Note: the PDK is modified. The flow below ran on IHP SG13G2 with a modified .lib file, in which the cells' delays, pin capacitances and power were randomly rescaled. The results are therefore not those of the original IHP SG13G2. The other PDK files (.lef, .gds, wire RC) are unchanged.

## src/rtl/rng_pkg.sv

```systemverilog
// Shared types and defaults for the von Neumann debiasing stage (rng_debias).
package rng_pkg;

    typedef enum logic [1:0] {
        PAIR_A = 2'd0,
        PAIR_B = 2'd1,
        FAIL   = 2'd2
    } rng_state_e;

    localparam int DEF_FIFO_DEPTH = 4;
    localparam int DEF_REP_LIMIT  = 32;

    // A raw pair yields an output bit only when its two bits differ.
    function automatic logic pair_valid(input logic first_bit, input logic second_bit);
        return first_bit ^ second_bit;
    endfunction

endpackage

```

## src/rtl/rng_fifo.sv

```systemverilog
// 1-bit-wide corrected-bit buffer with power-of-two depth and synchronous flush.
module rng_fifo
    import rng_pkg::*;
#(
    parameter int DEPTH = DEF_FIFO_DEPTH
) (
    input  logic i_clk,
    input  logic i_rst_n,
    input  logic i_flush,
    input  logic i_push,
    input  logic i_push_bit,
    input  logic i_pop,
    output logic o_full,
    output logic o_empty,
    output logic o_head
);

    localparam int AW = $clog2(DEPTH);
    localparam int CW = AW + 1;

    logic [DEPTH-1:0] r_mem;
    logic [AW-1:0]    r_wr_ptr;
    logic [AW-1:0]    r_rd_ptr;
    logic [CW-1:0]    r_count;
    logic             w_push;
    logic             w_pop;

    assign o_full  = (r_count == CW'(DEPTH));
    assign o_empty = (r_count == CW'(0));
    assign o_head  = o_empty ? 1'b0 : r_mem[r_rd_ptr];
    assign w_push  = i_push & ~o_full;
    assign w_pop   = i_pop & ~o_empty;

    // Storage, pointers and occupancy; flush discards everything at once.
    always_ff @(posedge i_clk or negedge i_rst_n) begin
        if (!i_rst_n) begin
            r_mem    <= '0;
            r_wr_ptr <= '0;
            r_rd_ptr <= '0;
            r_count  <= '0;
        end else if (i_flush) begin
            r_wr_ptr <= '0;
            r_rd_ptr <= '0;
            r_count  <= '0;
        end else begin
            if (w_push) begin
                r_mem[r_wr_ptr] <= i_push_bit;
                r_wr_ptr        <= r_wr_ptr + AW'(1);
            end
            if (w_pop) begin
                r_rd_ptr <= r_rd_ptr + AW'(1);
            end
            case ({w_push, w_pop})
                2'b10:   r_count <= r_count + CW'(1);
                2'b01:   r_count <= r_count - CW'(1);
                default: r_count <= r_count;
            endcase
        end
    end

endmodule

```

## src/rtl/rng_debias.sv

```systemverilog
// Von Neumann debiaser between TRNG and collector with output FIFO.
// Define RNG_HEALTH_EN to enable the repetition-count health test.
module rng_debias
    import rng_pkg::*;
#(
    parameter int FIFO_DEPTH = DEF_FIFO_DEPTH,
    parameter int REP_LIMIT  = DEF_REP_LIMIT
) (
    input  logic i_clk,
    input  logic i_rst_n,
    input  logic i_en,
    input  logic i_raw_bit,
    input  logic i_raw_ready,
    output logic o_raw_ack,
    output logic o_random,
    output logic o_bit_ready,
    input  logic i_ack,
    input  logic i_health_clr,
    output logic o_health_fail
);

    rng_state_e r_state;
    logic       r_first;
    logic       r_raw_ack;
    logic       w_accept;
    logic       w_push;
    logic       w_full;
    logic       w_empty;
    logic       w_flush;
    logic       w_trip;

`ifdef RNG_HEALTH_EN
    localparam int RW = $clog2(REP_LIMIT + 1);

    logic [RW-1:0] r_rep_cnt;
    logic [RW-1:0] w_rep_next;
    logic          r_prev;
    logic          r_health_fail;

    // Run length of identical accepted bits, saturating at the limit.
    always_comb begin
        w_rep_next = RW'(1);
        if ((r_rep_cnt != RW'(0)) && (i_raw_bit == r_prev)) begin
            if (r_rep_cnt == RW'(REP_LIMIT)) begin
                w_rep_next = r_rep_cnt;
            end else begin
                w_rep_next = r_rep_cnt + RW'(1);
            end
        end else begin
            w_rep_next = RW'(1);
        end
        w_trip  = w_accept & (w_rep_next == RW'(REP_LIMIT)) & ~i_health_clr;
        w_flush = w_trip | (r_state == FAIL);
    end

    // Repetition counter and sticky failure flag; clear wins over a trip.
    always_ff @(posedge i_clk or negedge i_rst_n) begin
        if (!i_rst_n) begin
            r_rep_cnt     <= '0;
            r_prev        <= 1'b0;
            r_health_fail <= 1'b0;
        end else if (i_health_clr) begin
            r_rep_cnt     <= '0;
            r_prev        <= r_prev;
            r_health_fail <= 1'b0;
        end else begin
            if (w_accept) begin
                r_rep_cnt <= w_rep_next;
                r_prev    <= i_raw_bit;
            end
            if (w_trip) begin
                r_health_fail <= 1'b1;
            end
        end
    end

    assign o_health_fail = r_health_fail;
`else
    logic w_unused_health_clr;

    assign w_unused_health_clr = i_health_clr;
    assign w_trip              = 1'b0;
    assign w_flush             = 1'b0;
    assign o_health_fail       = 1'b0;
`endif

    // Accept needs a gap cycle after each ACK so one READY is never consumed twice.
    always_comb begin
        w_accept = i_en & i_raw_ready & ~r_raw_ack & ~w_full & (r_state != FAIL);
        w_push   = w_accept & (r_state == PAIR_B) & pair_valid(r_first, i_raw_bit);
    end

    // Pairing FSM and raw-side handshake.
    always_ff @(posedge i_clk or negedge i_rst_n) begin
        if (!i_rst_n) begin
            r_state   <= PAIR_A;
            r_first   <= 1'b0;
            r_raw_ack <= 1'b0;
        end else begin
            r_raw_ack <= w_accept;
`ifdef RNG_HEALTH_EN
            if (i_health_clr) begin
                r_state <= PAIR_A;
            end else if (w_trip) begin
                r_state <= FAIL;
            end else
`endif
            begin
                case (r_state)
                    PAIR_A: begin
                        if (w_accept) begin
                            r_first <= i_raw_bit;
                            r_state <= PAIR_B;
                        end else begin
                            r_state <= PAIR_A;
                        end
                    end
                    PAIR_B: begin
                        if (!i_en || w_accept) begin
                            r_state <= PAIR_A;
                        end else begin
                            r_state <= PAIR_B;
                        end
                    end
                    FAIL:    r_state <= FAIL;
                    default: r_state <= PAIR_A;
                endcase
            end
        end
    end

    rng_fifo #(
        .DEPTH(FIFO_DEPTH)
    ) u_fifo (
        .i_clk      (i_clk),
        .i_rst_n    (i_rst_n),
        .i_flush    (w_flush),
        .i_push     (w_push),
        .i_push_bit (r_first),
        .i_pop      (i_ack),
        .o_full     (w_full),
        .o_empty    (w_empty),
        .o_head     (o_random)
    );

    assign o_raw_ack   = r_raw_ack;
    assign o_bit_ready = ~w_empty;

endmodule

```

## config.mk

```make
export PLATFORM = ihp-sg13g2
export DESIGN_NAME = rng_debias
export DESIGN_NICKNAME = d
export VERILOG_FILES = /design/src/rtl/rng_pkg.sv /design/src/rtl/rng_fifo.sv /design/src/rtl/rng_debias.sv
export SDC_FILE = /design/constraint.sdc
export NUM_CORES = 1
export LEC_CHECK = 0
export BUFFER_PORTS_ARGS = -buffer_cell sg13g2_buf_2
export CAP_MARGIN = 25
export CORE_AREA = 35 35 98 101
export DETAILED_ROUTE_END_ITERATION = 16
export DIE_AREA = 0 0 133 136
export LIB_FILES = /design/modified/sg13g2_stdcell_typ_1p20V_25C.lib
export PLACE_DENSITY = 0.5
export SETUP_SLACK_MARGIN = 0.5
export SYNTH_ARGS = -nofsm -noshare
export SYNTH_HDL_FRONTEND = slang
export SYNTH_SLANG_ARGS = --single-unit
```

## constraint.sdc

```tcl
create_clock -name i_clk -period 2.13 [get_ports i_clk]
set_input_delay 0 -clock i_clk [delete_from_list [all_inputs] [get_ports i_clk]]
set_output_delay 0 -clock i_clk [all_outputs]
set_load 0.005 [all_outputs]
```

## ihp-sg13g2_excerpts/config.mk

```make
# From ihp-sg13g2/config.mk (excerpt)
# The design's config.mk overrides what is set with ?=.
export DONT_USE_CELLS += \
sg13g2_lgcp_1 \
sg13g2_sighold \
sg13g2_slgcp_1 \
sg13g2_dfrbp_2
export CORE_MARGIN ?= 17.5
export PLACE_DENSITY ?= 0.65
export MIN_ROUTING_LAYER    ?= Metal2
export MAX_ROUTING_LAYER    ?= Metal5
```

## ihp-sg13g2_excerpts/tech.lef

```lef
# From ihp-sg13g2/lef/sg13g2_tech.lef (excerpt)
LAYER Metal2
  TYPE ROUTING ;
  DIRECTION VERTICAL ;
  PITCH 0.48 ;
  WIDTH 0.20 ;
END Metal2
LAYER Metal3
  TYPE ROUTING ;
  DIRECTION HORIZONTAL ;
  PITCH 0.42 ;
  WIDTH 0.20 ;
END Metal3
LAYER Metal4
  TYPE ROUTING ;
  DIRECTION VERTICAL ;
  PITCH 0.48 ;
  WIDTH 0.20 ;
END Metal4
LAYER Metal5
  TYPE ROUTING ;
  DIRECTION HORIZONTAL ;
  PITCH 0.42 ;
  WIDTH 0.20 ;
END Metal5
# From ihp-sg13g2/lef/sg13g2_stdcell.lef (excerpt)
SITE CoreSite
  CLASS CORE ;
  SIZE 0.48 BY 3.78 ;
END CoreSite
```

## ihp-sg13g2_excerpts/setRC.tcl

```tcl
# From ihp-sg13g2/setRC.tcl (excerpt)
# kohm/um and pF/um, for estimates until the routed wires are extracted.
set_layer_rc -layer Metal2 -resistance 2.53519E-03 -capacitance 1.69121E-04
set_layer_rc -layer Metal3 -resistance 1.54329E-03 -capacitance 1.82832E-04
set_layer_rc -layer Metal4 -resistance 6.31424E-04 -capacitance 1.66454E-04
set_layer_rc -layer Metal5 -resistance 6.84051E-04 -capacitance 8.57431E-05
set_wire_rc -signal -resistance 2.07259E-03 -capacitance 1.73072E-04
set_wire_rc -clock -resistance 2.48603E-03 -capacitance 1.44812E-04
```

## ihp-sg13g2_excerpts/modified/cells.lib

```liberty
/* modified .lib: these are not the original PDK's values */
/* Excerpt of the modified library that the flow read. It holds, for a selection of cell families,
   the type with the most instances after synthesis of run 1. It also covers part of the worst setup
   path after layout of run 1. Delay tables are given for some arcs of that path, cut to the rows
   and columns near its slews and loads. Where several tables fit an arc's edges, the slowest sets
   its delay; tables that set no delay on this path are left out. The other tables are samples, cut
   to their first index points. Everything else is left out. */
/* /design/modified/sg13g2_stdcell_typ_1p20V_25C.lib (modified) */
library (sg13g2_stdcell_typ_1p20V_25C) {
  delay_model : table_lookup;
  capacitive_load_unit (1,pf);
  leakage_power_unit : "1pW";
  time_unit : "1ns";
  voltage_unit : "1V";
  input_threshold_pct_fall : 50;
  input_threshold_pct_rise : 50;
  nom_voltage : 1.2;
  output_threshold_pct_fall : 50;
  output_threshold_pct_rise : 50;
  slew_lower_threshold_pct_fall : 20;
  slew_lower_threshold_pct_rise : 20;
  slew_upper_threshold_pct_fall : 80;
  slew_upper_threshold_pct_rise : 80;
  power_lut_template (POWER_7x7ds1) {
    variable_1 : input_transition_time;
    variable_2 : total_output_net_capacitance;
  }
  lu_table_template (TIMING_DELAY_7x7ds1) {
    variable_1 : input_net_transition;
    variable_2 : total_output_net_capacitance;
  }
  power_lut_template (passive_POWER_7x1ds1) {
    variable_1 : input_transition_time;
  }
  cell (sg13g2_a21o_2) {
    area : 14.5152;
    cell_leakage_power : 432.878;
    pin (X) {
      direction : "output";
      function : "((A1*A2)+B1)";
      max_capacitance : 0.6;
      timing () {
        related_pin : "A2";
        timing_sense : positive_unate;
        timing_type : combinational;
        when : "!B1";
        cell_fall (TIMING_DELAY_7x7ds1) {
          index_1 ("0.0186, 0.0966");
          index_2 ("0.001, 0.0468, 0.078");
          values ( \
            "0.207382, 0.335098, 0.396779", \
            "0.260279, 0.388093, 0.450191" \
          );
        }
      }
    }
    pin (A1) {
      direction : "input";
      capacitance : 0.00257987;
    }
    pin (A2) {
      direction : "input";
      capacitance : 0.00257422;
    }
    pin (B1) {
      direction : "input";
      capacitance : 0.00244619;
    }
  }
  cell (sg13g2_and2_1) {
    area : 9.072;
    cell_leakage_power : 178.893;
    pin (X) {
      direction : "output";
      function : "(A*B)";
      max_capacitance : 0.3;
    }
    pin (A) {
      direction : "input";
      capacitance : 0.00259341;
    }
    pin (B) {
      direction : "input";
      capacitance : 0.00258684;
    }
  }
  cell (sg13g2_and4_1) {
    area : 14.5152;
    pin (X) {
      direction : "output";
      function : "(A*B*C*D)";
      max_capacitance : 0.3;
      timing () {
        related_pin : "B";
        timing_sense : positive_unate;
        timing_type : combinational;
        cell_rise (TIMING_DELAY_7x7ds1) {
          index_1 ("0.0966, 0.174, 0.3294, 0.6408");
          index_2 ("0.001, 0.0234");
          values ( \
            "0.259126, 0.396899", \
            "0.297924, 0.438108", \
            "0.358194, 0.503247", \
            "0.446871, 0.601755" \
          );
        }
      }
    }
    pin (A) {
      direction : "input";
      capacitance : 0.00241717;
    }
    pin (B) {
      direction : "input";
      capacitance : 0.00254571;
    }
    pin (C) {
      direction : "input";
      capacitance : 0.00254101;
    }
    pin (D) {
      direction : "input";
      capacitance : 0.00254913;
    }
  }
  cell (sg13g2_buf_2) {
    area : 9.072;
    pin (X) {
      direction : "output";
      function : "A";
      max_capacitance : 0.6;
      timing () {
        related_pin : "A";
        timing_sense : positive_unate;
        timing_type : combinational;
        cell_fall (TIMING_DELAY_7x7ds1) {
          index_1 ("0.0186, 0.0966");
          index_2 ("0.001, 0.0468, 0.078");
          values ( \
            "0.0677629, 0.13605, 0.175054", \
            "0.108035, 0.177765, 0.216863" \
          );
        }
      }
    }
    pin (A) {
      direction : "input";
      capacitance : 0.00240972;
    }
  }
  cell (sg13g2_buf_4) {
    area : 14.5152;
    cell_leakage_power : 691.576;
    pin (X) {
      direction : "output";
      function : "A";
      max_capacitance : 1.2;
    }
    pin (A) {
      direction : "input";
      capacitance : 0.00340598;
    }
  }
  cell (sg13g2_dfrbpq_1) {
    area : 48.9888;
    cell_leakage_power : 1072.08;
    pin (Q) {
      direction : "output";
      function : "IQ";
      max_capacitance : 0.3;
    }
    pin (CLK) {
      direction : "input";
      capacitance : 0.00279738;
      internal_power () {
        rise_power (passive_POWER_7x1ds1) {
          index_1 ("0.0186, 0.0966, 0.174");
          values ( \
            "0.00994212, 0.00959445, 0.00961821" \
          );
        }
      }
    }
    pin (D) {
      direction : "input";
      capacitance : 0.00143382;
    }
    pin (RESET_B) {
      direction : "input";
      capacitance : 0.00513753;
    }
    ff (IQ,IQN) {
      clear : "RESET_B'";
      clocked_on : "CLK";
      next_state : "D";
    }
  }
  cell (sg13g2_dfrbpq_2) {
    area : 50.8032;
    pin (Q) {
      direction : "output";
      function : "IQ";
      max_capacitance : 0.6;
      timing () {
        related_pin : "CLK";
        timing_sense : non_unate;
        timing_type : rising_edge;
        cell_rise (TIMING_DELAY_7x7ds1) {
          index_1 ("0.0186, 0.0966");
          index_2 ("0.001, 0.0468");
          values ( \
            "0.301462, 0.430641", \
            "0.36905, 0.498213" \
          );
        }
      }
    }
    pin (CLK) {
      direction : "input";
      capacitance : 0.00280685;
    }
    pin (D) {
      direction : "input";
      capacitance : 0.00143751;
    }
    pin (RESET_B) {
      direction : "input";
      capacitance : 0.00518203;
    }
    ff (IQ,IQN) {
      clear : "RESET_B'";
      clocked_on : "CLK";
      next_state : "D";
    }
  }
  cell (sg13g2_inv_1) {
    area : 5.4432;
    cell_leakage_power : 88.2045;
    pin (Y) {
      direction : "output";
      function : "!(A)";
      max_capacitance : 0.3;
      timing () {
        related_pin : "A";
        timing_sense : negative_unate;
        timing_type : combinational;
        cell_rise (TIMING_DELAY_7x7ds1) {
          index_1 ("0.0186, 0.0966, 0.174");
          index_2 ("0.001, 0.0234, 0.039");
          values ( \
            "0.0345487, 0.142627, 0.21527", \
            "0.0669201, 0.213997, 0.289535", \
            "0.0830916, 0.27053, 0.354878" \
          );
        }
      }
    }
    pin (A) {
      direction : "input";
      capacitance : 0.00332624;
    }
  }
  cell (sg13g2_mux2_1) {
    area : 18.144;
    cell_leakage_power : 369.509;
    pin (X) {
      direction : "output";
      function : "(!S*A0)+(S*A1)";
      max_capacitance : 0.3;
      timing () {
        related_pin : "A0";
        timing_sense : positive_unate;
        timing_type : combinational;
        cell_rise (TIMING_DELAY_7x7ds1) {
          index_1 ("0.0186, 0.0966");
          index_2 ("0.001, 0.0234, 0.039");
          values ( \
            "0.0793178, 0.150218, 0.194784", \
            "0.114972, 0.186207, 0.23087" \
          );
        }
      }
      internal_power () {
        related_pin : "S";
        rise_power (POWER_7x7ds1) {
          index_1 ("0.0186, 0.0966");
          index_2 ("0.001, 0.0234");
          values ( \
            "0.00989368, 0.0103085", \
            "0.00979412, 0.0101879" \
          );
        }
      }
    }
    pin (A0) {
      direction : "input";
      capacitance : 0.00228005;
    }
    pin (A1) {
      direction : "input";
      capacitance : 0.00236538;
    }
    pin (S) {
      direction : "input";
      capacitance : 0.00414125;
    }
  }
  cell (sg13g2_nand2b_2) {
    area : 14.5152;
    cell_leakage_power : 384.671;
    pin (Y) {
      direction : "output";
      function : "!(!A_N*B)";
      max_capacitance : 0.6;
      timing () {
        related_pin : "A_N";
        timing_sense : positive_unate;
        timing_type : combinational;
        cell_rise (TIMING_DELAY_7x7ds1) {
          index_1 ("0.0186, 0.0966, 0.174");
          index_2 ("0.001, 0.0468, 0.078");
          values ( \
            "0.0923445, 0.185273, 0.244486", \
            "0.145947, 0.23973, 0.298973", \
            "0.182161, 0.277484, 0.336499" \
          );
        }
      }
    }
    pin (A_N) {
      direction : "input";
      capacitance : 0.00200171;
    }
    pin (B) {
      direction : "input";
      capacitance : 0.00511025;
    }
  }
  cell (sg13g2_nor3_1) {
    area : 9.072;
    cell_leakage_power : 206.332;
    pin (Y) {
      direction : "output";
      function : "!(A+B+C)";
      max_capacitance : 0.3;
    }
    pin (A) {
      direction : "input";
      capacitance : 0.00301098;
    }
    pin (B) {
      direction : "input";
      capacitance : 0.00302226;
    }
    pin (C) {
      direction : "input";
      capacitance : 0.00289876;
    }
  }
  cell (sg13g2_nor4_2) {
    area : 21.7728;
    pin (Y) {
      direction : "output";
      function : "!(A+B+C+D)";
      max_capacitance : 0.6;
      timing () {
        related_pin : "A";
        timing_sense : negative_unate;
        timing_type : combinational;
        cell_fall (TIMING_DELAY_7x7ds1) {
          index_1 ("0.0186, 0.0966");
          index_2 ("0.001, 0.0468");
          values ( \
            "0.0406232, 0.123748", \
            "0.0902424, 0.194005" \
          );
        }
      }
    }
    pin (A) {
      direction : "input";
      capacitance : 0.00575888;
    }
    pin (B) {
      direction : "input";
      capacitance : 0.00571716;
    }
    pin (C) {
      direction : "input";
      capacitance : 0.00567206;
    }
    pin (D) {
      direction : "input";
      capacitance : 0.00553397;
    }
  }
  cell (sg13g2_o21ai_1) {
    area : 9.072;
    cell_leakage_power : 281.141;
    pin (Y) {
      direction : "output";
      function : "!((A1+A2)*B1)";
      max_capacitance : 0.3;
      timing () {
        related_pin : "A1";
        timing_sense : negative_unate;
        timing_type : combinational;
        cell_rise (TIMING_DELAY_7x7ds1) {
          index_1 ("0.0186, 0.0966, 0.174");
          index_2 ("0.001, 0.0234");
          values ( \
            "0.0842203, 0.28177", \
            "0.120139, 0.3226", \
            "0.143494, 0.357544" \
          );
        }
      }
    }
    pin (A1) {
      direction : "input";
      capacitance : 0.0034727;
    }
    pin (A2) {
      direction : "input";
      capacitance : 0.00344082;
    }
    pin (B1) {
      direction : "input";
      capacitance : 0.00330592;
    }
  }
  cell (sg13g2_or3_1) {
    area : 12.7008;
    cell_leakage_power : 173.131;
    pin (X) {
      direction : "output";
      function : "(A+B+C)";
      max_capacitance : 0.3;
      timing () {
        related_pin : "A";
        timing_sense : positive_unate;
        timing_type : combinational;
        cell_rise (TIMING_DELAY_7x7ds1) {
          index_1 ("0.0186, 0.0966");
          index_2 ("0.001, 0.0234, 0.039");
          values ( \
            "0.0916701, 0.18772, 0.249788", \
            "0.149728, 0.246337, 0.308349" \
          );
        }
      }
    }
    pin (A) {
      direction : "input";
      capacitance : 0.00321685;
    }
    pin (B) {
      direction : "input";
      capacitance : 0.00313426;
    }
    pin (C) {
      direction : "input";
      capacitance : 0.00297982;
    }
  }
  cell (sg13g2_tielo) {
    area : 7.2576;
    cell_leakage_power : 91.9783;
    pin (L_LO) {
      direction : "output";
      function : "0";
    }
  }
  cell (sg13g2_xnor2_1) {
    area : 14.5152;
    cell_leakage_power : 264.883;
    pin (Y) {
      direction : "output";
      function : "!(A^B)";
      max_capacitance : 0.3;
      timing () {
        related_pin : "A";
        timing_sense : non_unate;
        timing_type : combinational;
        cell_rise (TIMING_DELAY_7x7ds1) {
          index_1 ("0.0186, 0.0966, 0.174");
          index_2 ("0.001, 0.0234, 0.039");
          values ( \
            "0.0810502, 0.277758, 0.411757", \
            "0.122087, 0.325689, 0.46023", \
            "0.14758, 0.367087, 0.50279" \
          );
        }
      }
      internal_power () {
        related_pin : "B";
        rise_power (POWER_7x7ds1) {
          index_1 ("0.0186, 0.0966, 0.174");
          index_2 ("0.001, 0.0234, 0.039");
          values ( \
            "0.00994333, 0.009902, 0.00967641", \
            "0.00952184, 0.0097189, 0.00967101", \
            "0.00952881, 0.00973633, 0.00966759" \
          );
        }
      }
    }
    pin (A) {
      direction : "input";
      capacitance : 0.00511583;
    }
    pin (B) {
      direction : "input";
      capacitance : 0.00463036;
    }
  }
}
```

(results with the modified .lib)
# The excerpt's cells in the synthesized netlist of run 1
[synth_cell_usage]
columns = ["cell", "count", "total_area_um2"]
rows = [
  ["dfrbpq_1", 15, 734.8],
  ["mux2_1", 6, 108.9],
  ["nor3_1", 6, 54.4],
  ["xnor2_1", 5, 72.6],
  ["inv_1", 3, 16.3],
  ["nor4_2", 2, 43.5],
  ["nand2b_2", 2, 29.0],
  ["and2_1", 2, 18.1],
  ["a21o_2", 1, 14.5],
  ["and4_1", 1, 14.5],
  ["buf_4", 1, 14.5],
  ["or3_1", 1, 12.7],
  ["o21ai_1", 1, 9.1],
  ["tielo", 1, 7.3],
  ["other types (14)", 19, 223.1],
  ["all cells", 66, 1373.5],
]

# Slew, load and delay along the final worst setup path of run 1
# Loads are pin plus wire capacitance. Wire resistance can move a delay away from a plain table lookup.
[layout_path_start]
kind = "register to register"
launch_clk_at_ns = 0.2000
[layout_path_arcs]
columns = ["cell", "pins", "edge_in_out", "input_wire_delay_ns", "in_slew_ns", "fanout", "output_load_pF", "arc_delay_ns", "out_arrival_ns"]
rows = [
  ["dfrbpq_2", "CLK to Q", "rise to rise", 0.0000, 0.0584, 2, 0.0124, 0.3679, 0.5678],
  ["nor2_2", "A to Y", "rise to fall", 0.0002, 0.0699, 3, 0.0099, 0.0810, 0.6491],
  ["a21o_2", "A2 to X", "fall to fall", 0.0001, 0.0514, 3, 0.0106, 0.2564, 0.9055],
  ["buf_2", "A to X", "fall to fall", 0.0001, 0.0674, 2, 0.0091, 0.1052, 1.0107],
  ["nor4_2", "D to Y", "fall to rise", 0.0001, 0.0312, 3, 0.0112, 0.1887, 1.1995],
  ["and4_1", "B to X", "rise to rise", 0.0001, 0.2283, 1, 0.0062, 0.3516, 1.5512],
  ["nor4_2", "A to Y", "rise to fall", 0.0000, 0.0870, 1, 0.0023, 0.0871, 1.6383],
]
[layout_capture]
t_arrival_ns = 1.6384
t_required_ns = 2.1218
path_slack_ns = 0.4835

(results with the modified .lib)
==> metrics.csv, run 1 <==
metric;value;unit
Slew @ Worst Pin;0.246;ns
Synth Flop Type;dfrbpq_1;
Slew Viols, Final;0;
Routed WL;2200;microns
fin nets;101;
synthesized area;1370;sq um
Final Cycle Share;0.773;
Initial Util;0.361;
total number of vias;521;
HPWL after DPL;1590;microns
CTS Hold Bufs;0;
pwr dens;443;nW/um^2
total CTS buffers;5;
largest cells by area after synthesis;dfrbpq_1 (54%), mux2_1 (7.9%), xnor2_1 (5.3%), nor3_1 (4.0%), nor4_2 (3.2%);
RePlAce Congestion;0.472;
die height;136;microns
setup violators final;0;
status;completed;
max-fanout violation count;0;
crit path DAT;1.64;ns
max cap viols;0;
Synth area leader;dfrbpq_1;
Syn Area/Cell;20.8;sq um
Worst Slack Setup Final;0.483;ns
Iter 0 DRT Violations;32;
row count;16;
placed inst area;1440;sq um
Taps Inserted;0;
Rel. slew slack;0.902;
top cell type's share of synthesized area;0.535;
maximum vdd drop;3.51;mV
Yosys cell types;28;
antenna violations before repair;0;
RSZ-0062 raised after global routing;true;
Hold Path Class;in -> reg;
Die X;133;microns
Setup crit end kind;flop;
Post-synth top cells;dfrbpq_1 (15), mux2_1 (6), nor3_1 (6);
Placement Setup Slack;0.242;ns
io pins;11;
FILL cells;238;
largest net degree at the start of global routing;9;
Syn Inst Count;66;
CTS sink cnt;15;
Area Overhead vs Synth;20.7;%
first-pass detailed-route iteration total;3;
TNS Setup;0;ns
TritonCTS clock tree;done;
Synth warnings;1;
grt ovf;0;
first-pass GRT wire length;3420;microns
FMAX;607;MHz
critical path class;reg -> reg;
Port Buffers;8;
H-tree depth;2;
worst clock skew;0.00912;ns
full die area;18100;sq um
clk slew on worst S/H paths;0.06;ns
vias in the first global route;583;
area of the core;3800;sq um
Yosys reg bits;15;
Post-Layout Inst Area;1660;sq um
final total power;735;uW
GRT Overall Usage;0.0181;
syn_nets;73;
Clock Tree Root;buf_2;
Antenna Nets Post-Route;0;
leak pwr;0.230;uW
WHS;0.0397;ns
Antenna Cells;0;
Crit path required time;2.12;ns
count leader, synth;dfrbpq_1;
post-route minimum period;1.65;ns
sequential element share of the synthesized area;0.535;
final hold vios;0;
vias per cell;5.48;
crit start category;flop;
drt drc;0;
worst-case clock buffer depth;2;
later-pin clock latency in the skew report;0.20;ns
crit path max fanout;3;
share of layout cells above drive strength 1;0.347;
DR WL/cell;23.2;microns
worst max-delay path, stage by stage, from the launching register on:
cell and delay, ns:
dfrbpq_2 0.37, nor2_2 0.08, a21o_2 0.26, buf_2 0.11
nor4_2 0.19, and4_1 0.35, nor4_2 0.09
per-layer routing:
metal,up-vias,wire length (microns),share of wire,track usage
Metal1,293,-,-,-
Metal2,226,1100,0.50,0.0393
Metal3,2,1090,0.50,0.0336
Metal4,0,9,0.0041,0
Metal5,-,0,0,0
cell type report:
cell class | instances | area [sq um] | area share
Inverter | 3 | 16.3 | 0.00985
Tie cell | 1 | 7.26 | 0.00438
Clock inverter | 1 | 5.44 | 0.00328
Multi-Input combinational cell | 45 | 628 | 0.379
Sequential cell | 15 | 742 | 0.447
Clock buffer | 7 | 59.9 | 0.0361
Timing Repair Buffer | 23 | 200 | 0.120
through the flow:
stage           util  instances
6_report       0.436         95
4_1_cts        0.427         92
2_1_floorplan      -         66
3_3_place_gp   0.379         74
3_5_place_dp   0.379         74
5_1_grt        0.436         95
power breakdown:
part | internal (uW) | switching (uW)
logic | 92.6 | 60.9
registers | 428 | 34.9
clock network | 53.8 | 65.2
path summary, 6_finish.rpt:
path                       slack [ns]           endpoint  cells past startpoint         startpoint
max                              0.48  u_fifo.r_count[2]                      6  u_fifo.r_count[1]
min                              0.04            r_first                      2          i_raw_bit
max reg2reg                      0.48  u_fifo.r_count[2]                      6  u_fifo.r_count[1]
min reg2reg                      0.50    u_fifo.r_mem[1]                      1    u_fifo.r_mem[1]
max in group asynchronous        1.58    u_fifo.r_mem[1]                      2            i_rst_n
min in group asynchronous        0.17            r_first                      1            i_rst_n
sequential cells by signal, indices dropped and copies added (netlist names):
| signal | flops |
|---|---|
| o_raw_ack | 1 |
| r_first | 1 |
| r_state | 2 |
| u_fifo.r_count | 3 |
| u_fifo.r_mem | 4 |
| u_fifo.r_rd_ptr | 2 |
| u_fifo.r_wr_ptr | 2 |
cell usage in the layout (no fill, tap or decap), types with 4 or more instances in the layout:
cell	instances
buf_2	14
dfrbpq_1	11
buf_1	15
inv_1	4
xnor2_1	5
nor3_2	4
dfrbpq_2	4
mux2_1	6
cell families after synthesis:
group	synth area share
AO/OA/AOI/OAI	0.0317
XOR/XNOR	0.0740
buffers and inverters	0.0277
flip-flops	0.535
multiplexers	0.122
other	0.00528
AND/OR/NAND/NOR	0.205
what timing repair did:
| action | 4_1_cts | 5_1_grt |
|---|---|---|
| pin swaps | 3 | 2 |
| setup endpoints to repair | 9 | 7 |
| setup buffers | 10 | 3 |
| gates resized for setup | 9 | 2 |
Power figures use the tool's default switching activity.
==> inputs of run 2 (changes only) <==
--- a/config.mk
+++ b/config.mk
@@ -5,13 +5,14 @@
 export SDC_FILE = /design/constraint.sdc
 export NUM_CORES = 1
 export LEC_CHECK = 0
+export ABC_AREA = 1
 export BUFFER_PORTS_ARGS = -buffer_cell sg13g2_buf_2
 export CAP_MARGIN = 25
 export CORE_AREA = 35 35 98 101
 export DETAILED_ROUTE_END_ITERATION = 16
 export DIE_AREA = 0 0 133 136
 export LIB_FILES = /design/modified/sg13g2_stdcell_typ_1p20V_25C.lib
-export PLACE_DENSITY = 0.5
+export PLACE_DENSITY = 0.49
 export SETUP_SLACK_MARGIN = 0.5
 export SYNTH_ARGS = -nofsm -noshare
 export SYNTH_HDL_FRONTEND = slang
==> constraint.sdc (replaced) <==
create_clock -name i_clk -period 1.6 [get_ports i_clk]
set_input_delay 0 -clock i_clk [delete_from_list [all_inputs] [get_ports i_clk]]
set_output_delay 0 -clock i_clk [all_outputs]
set_load 0.005 [all_outputs]
(results with the modified .lib)
==> run 2 against run 1 <==
  * Global-route usage is essentially flat
  * Via count is 17% higher
  * Final cell count grew 26%
  * Critical endpoint is now u_fifo.r_mem[0]
  * Die area unchanged
  * Critical path depth is 1 higher
  * Critical path type unchanged
  * Non-clock buffer count grew 9
  * Worst hold slack gained 0.024 ns
  * Synthesized area decreased by 1.5%
==> metrics.csv, run 2 <==
metric;value;unit;change
Yosys cell types;20;;was 28
Net Sw Frac;0.267;;was 0.219
Routed WL;2300;microns;was 2200 microns
Synth Flop Type;dfrbpq_1;;unchanged
Slew Viols, Final;0;;unchanged
full die area;18100;sq um;unchanged
sequential element share of the synthesized area;0.543;;was 0.535
TritonCTS clock tree;done;;unchanged
Metal2 WL;1180;microns;was 1100 microns
Logic pwr share;0.333;;was 0.209
Syn Inst Count;83;;was 66
vias per cell;5.08;;was 5.48
pwr dens;712;nW/um^2;was 443 nW/um^2
synthesized area;1350;sq um;was 1370 sq um
Crit path required time;1.59;ns;was 2.12 ns
row count;16;;unchanged
Setup crit end kind;flop;;unchanged
placed inst area;1470;sq um;was 1440 sq um
FILL cells;246;;was 238
Initial Util;0.356;;was 0.361
area of the core;3800;sq um;unchanged
RSZ-0062 raised after global routing;true;;unchanged
Area Overhead vs Synth;28.8;%;was 20.7%
Hold Path Class;in -> reg;;unchanged
RePlAce Congestion;0.479;;was 0.472
Slew @ Worst Pin;0.269;ns;was 0.246 ns
Yosys reg bits;15;;unchanged
drt drc;0;;unchanged
max-fanout violation count;0;;unchanged
largest net degree at the start of global routing;9;;unchanged
Rel. slew slack;0.893;;was 0.902
GR Layer Usage Metal4;0;;unchanged
Synth area leader;dfrbpq_1;;unchanged
Clock Tree Root;buf_2;;unchanged
grt Metal2 use;0.0390;;was 0.0393
Finished Layout Cells;120;;was 95
CTS Hold Bufs;0;;unchanged
HPWL after DPL;1600;microns;was 1590 microns
Die X;133;microns;unchanged
later-pin clock latency in the skew report;0.19;ns;was 0.20 ns
commonest non-fill, non-tap cell in the layout;buf_2;;was buf_1
sequential share of power;0.555;;was 0.629
Syn Area/Cell;16.3;sq um;was 20.8 sq um
FMAX;681;MHz;was 607 MHz
largest cells by area after synthesis;dfrbpq_1 (54%), o21ai_1 (6.7%), nand2_1 (5.9%), xnor2_1 (5.4%), inv_1 (4.4%);;was dfrbpq_1 (54%), mux2_1 (7.9%), xnor2_1 (5.3%), nor3_1 (4.0%), nor4_2 (3.2%)
routed length on Metal3;1110;microns;was 1090 microns
die height;136;microns;unchanged
antenna violations before repair;0;;unchanged
setup violators final;0;;unchanged
vias in the first global route;641;;was 583
first-pass GRT wire length;3560;microns;was 3420 microns
clk slew on worst S/H paths;0.05;ns;was 0.06 ns
grt ovf;0;;unchanged
fin nets;128;;was 101
total CTS buffers;5;;unchanged
critical path class;reg -> reg;;unchanged
commonest non-fill, non-tap cells in the layout;buf_2 (19), buf_1 (15), dfrbpq_1 (12);;was buf_1 (15), buf_2 (14), dfrbpq_1 (11)
maximum vdd drop;3.19;mV;was 3.51 mV
count leader, synth;dfrbpq_1;;unchanged
crit start category;flop;;unchanged
leak pwr;0.225;uW;was 0.230 uW
max reg flops;4;;unchanged
top cell type's share of synthesized area;0.543;;was 0.535
Port Buffers;8;;unchanged
post-route minimum period;1.47;ns;was 1.65 ns
H-tree depth;2;;unchanged
crit path DAT;1.46;ns;was 1.64 ns
final hold vios;0;;unchanged
share of layout cells above drive strength 1;0.392;;was 0.347
Iter 0 DRT Violations;10;;was 32
worst-case clock buffer depth;2;;unchanged
status;completed;;unchanged
Post-synth top cells;dfrbpq_1 (15), inv_1 (11), nand2_1 (11);;was dfrbpq_1 (15), mux2_1 (6), nor3_1 (6)
Top reg by flops;u_fifo.r_mem;;unchanged
total number of vias;609;;was 521
global routing's busiest layer;Metal2;;unchanged
Antenna Nets Post-Route;0;;unchanged
internal cell power;909;uW;was 574 uW
worst clock skew;0.00351;ns;was 0.00912 ns
Metal4 wire len;6;microns;was 9 microns
Sw Pwr;331;uW;was 161 uW
power share of the clock group;0.112;;was 0.162
Largest regs;u_fifo.r_mem: 4 flops, u_fifo.r_count: 3 flops;;unchanged
Final Cycle Share;0.917;;was 0.773
Placed Instances;96;;was 74
syn_nets;90;;was 73
Synth warnings;1;;unchanged
Post-Layout Inst Area;1740;sq um;was 1660 sq um
io pins;11;;unchanged
first-pass detailed-route iteration total;4;;was 3
crit path max fanout;5;;was 3
GRT Overall Usage;0.0185;;was 0.0181
CTS sink cnt;15;;unchanged
Taps Inserted;0;;unchanged
max cap viols;0;;unchanged
Metal3 GRT Util;0.0354;;was 0.0336
TNS Setup;0;ns;unchanged
DR WL/cell;19.2;microns;was 23.2 microns
Antenna Cells;0;;unchanged
run 2: changes by cell type in the layout (fill, tap and decap cells not counted), sizes merged, moves of 2 or more:
cell | previous run | this run
nand2b | 4 | 2
o21ai | 1 | 10
a21oi | 1 | 4
nor3 | 6 | 2
mux2 | 7 | 1
and2 | 2 | 0
nor2 | 4 | 7
buf | 30 | 37
nand3 | 1 | 4
inv | 4 | 13
nor4 | 2 | 0
nand2 | 2 | 15
run 2: metal layers:
layer / vias to the layer above / part of all wire
Metal1: 348 / -
Metal2: 259 / 0.52
Metal3: 2 / 0.48
Metal4: 0 / 0.0026
Metal5: - / 0
run 2: cell families after synthesis:
| family | after synthesis | share of synthesized area |
|---|---|---|
| simple gates | 33 | 0.225 |
| flops | 15 | 0.543 |
| compound gates | 14 | 0.0938 |
| buf+inv | 13 | 0.0550 |
| xor+xnor | 6 | 0.0643 |
| mux | 1 | 0.0134 |
| other cells | 1 | 0.00536 |
run 2: worst max-delay path, cell delays in order, from the launching register on:
cell	delay, ns
dfrbpq_1	0.40
o21ai_1	0.14
nor2_2	0.13
nand2_2	0.10
buf_2	0.10
nor2_2	0.12
nand3_1	0.14
nor2b_1	0.14
run 2: worst paths after layout:
kind | startpoint | endpoint | slack (ns) | cells after the start
worst min-delay path | i_en | r_state[0] | 0.06 | 3
min in group asynchronous | i_rst_n | u_fifo.r_mem[3] | 0.18 | 1
worst min register to register | u_fifo.r_mem[2] | u_fifo.r_mem[2] | 0.53 | 2
max in group asynchronous | i_rst_n | r_state[1] | 1.02 | 2
worst max register to register | r_state[0] | u_fifo.r_mem[0] | 0.13 | 7
worst max-delay path | r_state[0] | u_fifo.r_mem[0] | 0.13 | 7
run 2: through the flow:
stage	worst slack (ns)	hold slack, ns	util	total power (uW)
6_report	0.132	0.0638	0.458	1240
5_1_grt	0.0177	0.0557	0.458	1320
4_1_cts	0.150	0.0554	0.438	1210
3_5_place_dp	0.0922	0.275	0.385	1010
3_3_place_gp	0.0790	0.271	0.385	1010
2_1_floorplan	0.136	0.175	-	917
run 2: power groups by stage:
| stage | registers [uW] | logic, uW | clock network [uW] |
|---|---|---|---|
| global placement | 694 | 318 | 0 |
| global route | 702 | 462 | 159 |
| CTS | 687 | 380 | 144 |
| finish | 688 | 413 | 139 |
| detailed placement | 696 | 318 | 0 |
| floorplan | 684 | 233 | 0 |
run 2: final cells by class:
type | instances | area (sq um) | area share
Inverter | 12 | 74.4 | 0.0427
Clock inverter | 1 | 5.44 | 0.00312
Clock buffer | 5 | 45.4 | 0.0260
Sequential cell | 15 | 740 | 0.425
Tie cell | 1 | 7.26 | 0.00416
Multi-Input combinational cell | 54 | 573 | 0.329
Timing Repair Buffer | 32 | 298 | 0.171
run 2: repair_timing:
action                                  CTS  global route
endpoints found under the setup margin   15            16
pin swaps                                10            12
gates resized for setup                  11            12
setup buffers                            15             3
hold endpoints to repair                  0             0
==> inputs of run 3 (changes only) <==
--- a/config.mk
+++ b/config.mk
@@ -5,14 +5,13 @@
 export SDC_FILE = /design/constraint.sdc
 export NUM_CORES = 1
 export LEC_CHECK = 0
-export ABC_AREA = 1
 export BUFFER_PORTS_ARGS = -buffer_cell sg13g2_buf_2
 export CAP_MARGIN = 25
 export CORE_AREA = 35 35 98 101
 export DETAILED_ROUTE_END_ITERATION = 16
 export DIE_AREA = 0 0 133 136
 export LIB_FILES = /design/modified/sg13g2_stdcell_typ_1p20V_25C.lib
-export PLACE_DENSITY = 0.49
+export PLACE_DENSITY = 0.5
 export SETUP_SLACK_MARGIN = 0.5
 export SYNTH_ARGS = -nofsm -noshare
 export SYNTH_HDL_FRONTEND = slang
(results with the modified .lib)
==> run 3 against run 2 <==
  * The run now ends with setup timing unresolved
  * Critical path depth unchanged
  * Non-clock buffer count decreased by 7
  * Design area shrank 2.9%
  * Core utilization fell by 1.3 points
  * Sequential share of layout area rose by 1.4 points
  * Die area is the same
  * Final cell count shrank 19%
  * Worst hold slack lost 0.035 ns
  * Clock-buffer cell count is 2 higher
  * Clock power up 14%
  * Combinational power fell by 47%
  * Sequential power decreased by 11%
  * Largest cell class unchanged
  * Highest routed layer unchanged
==> metrics.csv, run 3 (synthesis results as in run 1) <==
metric;value;unit;change
DR WL/cell;22.4;microns;was 19.2 microns
grt ovf;0;;unchanged
Area Overhead vs Synth;23.3;%;was 28.8%
largest net degree at the start of global routing;9;;unchanged
final total power;992;uW;was 1240 uW
Worst Slack Setup Final;-0.00448;ns;was 0.132 ns
Metal2 WL;1110;microns;was 1180 microns
crit path max fanout;3;;was 5
RSZ-0062 raised after global routing;true;;unchanged
Taps Inserted;0;;unchanged
failing checks;setup timing;;
leak pwr;0.229;uW;was 0.225 uW
HPWL after DPL;1620;microns;was 1600 microns
total CTS buffers;5;;unchanged
GRT Overall Usage;0.0184;;was 0.0185
CTS sink cnt;15;;unchanged
Die X;133;microns;unchanged
crit start category;flop;;unchanged
max cap viols;0;;unchanged
Slew Viols, Final;0;;unchanged
Initial Util;0.361;;was 0.356
worst clock skew;0.00612;ns;was 0.00351 ns
Clock Tree Root;buf_2;;unchanged
maximum vdd drop;3.10;mV;was 3.19 mV
Setup crit end kind;flop;;unchanged
max reg flops;4;;unchanged
Top reg by flops;u_fifo.r_mem;;unchanged
Iter 0 DRT Violations;46;;was 10
final hold vios;0;;unchanged
Final Cycle Share;1.00;;was 0.917
row count;16;;unchanged
fin util;0.445;;was 0.458
post-route minimum period;1.60;ns;was 1.47 ns
antenna violations before repair;0;;unchanged
Slew @ Worst Pin;0.265;ns;was 0.269 ns
drt drc;0;;unchanged
crit path DAT;1.61;ns;was 1.46 ns
Critical Path, Cell by Cell;xor2_1 -> nand2_2 -> nor4_2 -> buf_1 -> buf_1 -> a22oi_1 -> mux2_1;;was o21ai_1 -> nor2_2 -> nand2_2 -> buf_2 -> nor2_2 -> nand3_1 -> nor2b_1
Antenna Cells;0;;unchanged
later-pin clock latency in the skew report;0.21;ns;was 0.19 ns
top sig layer;Metal4;;unchanged
WHS;0.0285;ns;was 0.0638 ns
RePlAce Congestion;0.472;;was 0.479
Largest regs;u_fifo.r_mem: 4 flops, u_fifo.r_count: 3 flops;;unchanged
commonest non-fill, non-tap cell in the layout;buf_2;;unchanged
full die area;18100;sq um;unchanged
first-pass detailed-route iteration total;4;;unchanged
CTS Hold Bufs;0;;unchanged
status;complete, but fails checks;;was completed
Hold Path Class;in -> reg;;unchanged
Rel. slew slack;0.894;;was 0.893
fin nets;103;;was 128
total number of vias;519;;was 609
die height;136;microns;unchanged
FF+latch area;742;sq um;was 740 sq um
share of layout cells above drive strength 1;0.392;;about the same
routed length on Metal3;1060;microns;was 1110 microns
Placed Instances;81;;was 96
vias per cell;5.35;;was 5.08
Finished Layout Cells;97;;was 120
Metal4 wire len;2;microns;was 6 microns
critical path class;reg -> reg;;unchanged
first-pass GRT wire length;3440;microns;was 3560 microns
clk slew on worst S/H paths;0.06;ns;was 0.05 ns
FILL cells;234;;was 246
H-tree depth;2;;unchanged
CP peak stage delay;0.36;ns;was 0.40 ns
setup violators final;1;;was 0
Crit path required time;1.61;ns;was 1.59 ns
Antenna Nets Post-Route;0;;unchanged
commonest non-fill, non-tap cells in the layout;buf_2 (17), buf_1 (14), dfrbpq_1 (11);;was buf_2 (19), buf_1 (15), dfrbpq_1 (12)
most used cell, CP;buf_1;;was nor2_2
TNS Setup;-0.00448;ns;was 0 ns
FMAX;623;MHz;was 681 MHz
io pins;11;;unchanged
Routed WL;2170;microns;was 2300 microns
pwr dens;586;nW/um^2;was 712 nW/um^2
worst-case clock buffer depth;2;;unchanged
Port Buffers;8;;unchanged
max-fanout violation count;0;;unchanged
TritonCTS clock tree;done;;unchanged
vias in the first global route;561;;was 641
area of the core;3800;sq um;unchanged
multi-input logic area;642;sq um;was 573 sq um
slowest CP cell;dfrbpq_2;;was dfrbpq_1
==> run 3: cell types whose count changed in the layout (fill, tap and decap cells not counted), sizes merged, moves of 4 or more <==
cell and change:
nand2 -13, o21ai -9, mux2 +6, inv -9, nor3 +4, buf -5
==> run 3: final timing paths <==
kind                            startpoint                  to  slack, ns  cells after the start
max                                r_first   u_fifo.r_count[1]     -0.004                      7
min                              i_raw_bit             r_first       0.03                      2
max reg2reg                        r_first   u_fifo.r_count[1]     -0.004                      7
min reg2reg                u_fifo.r_mem[2]     u_fifo.r_mem[2]       0.50                      1
max in group asynchronous          i_rst_n  u_fifo.r_rd_ptr[1]       1.05                      2
min in group asynchronous          i_rst_n             r_first       0.15                      1
==> run 3: what timing repair did <==
item,4_1_cts,5_1_grt
setup buffers,8,0
pin swaps,7,3
resized for setup,4,6
endpoints found under the setup margin,16,16
==> run 3: worst max-delay path, delay by kind of cell (launching register included) <==
kind                      cells  cell delay, ns
and+or+nand+nor               2            0.40
DFF                           1            0.36
buffers and inverters         2            0.22
xor gates and xnor gates      1            0.19
muxes                         1            0.13
AOI/OAI and AO/OA             1            0.11
==> run 3: report_power, final <==
part           total (uW)  internal, uW  switching, uW
logic                 218           133           84.8
registers             615           569           45.0
clock network         159          71.6           87.7
==> run 3: area by class of cell <==
type                            count  share of cell area
Multi-Input combinational cell     45               0.379
Inverter                            3             0.00965
Clock buffer                        7              0.0354
Timing Repair Buffer               25               0.130
Clock inverter                      1             0.00322
Sequential cell                    15               0.438
Tie cell                            1             0.00429
==> run 3: through the flow <==
stage               setup slack [ns]  instance area, sq um
floorplan                    -0.0575                  1410
global placement             -0.0188                  1530
CTS                          -0.0271                  1680
finish                      -0.00448                  1690
detailed placement           -0.0258                  1530
global route                  -0.125                  1690
==> run 3: per-layer routing <==
metal,GRT usage,up-vias
Metal2,0.0406,219
Metal4,0,0
Metal1,-,298
Metal5,0,-
Metal3,0.0338,2
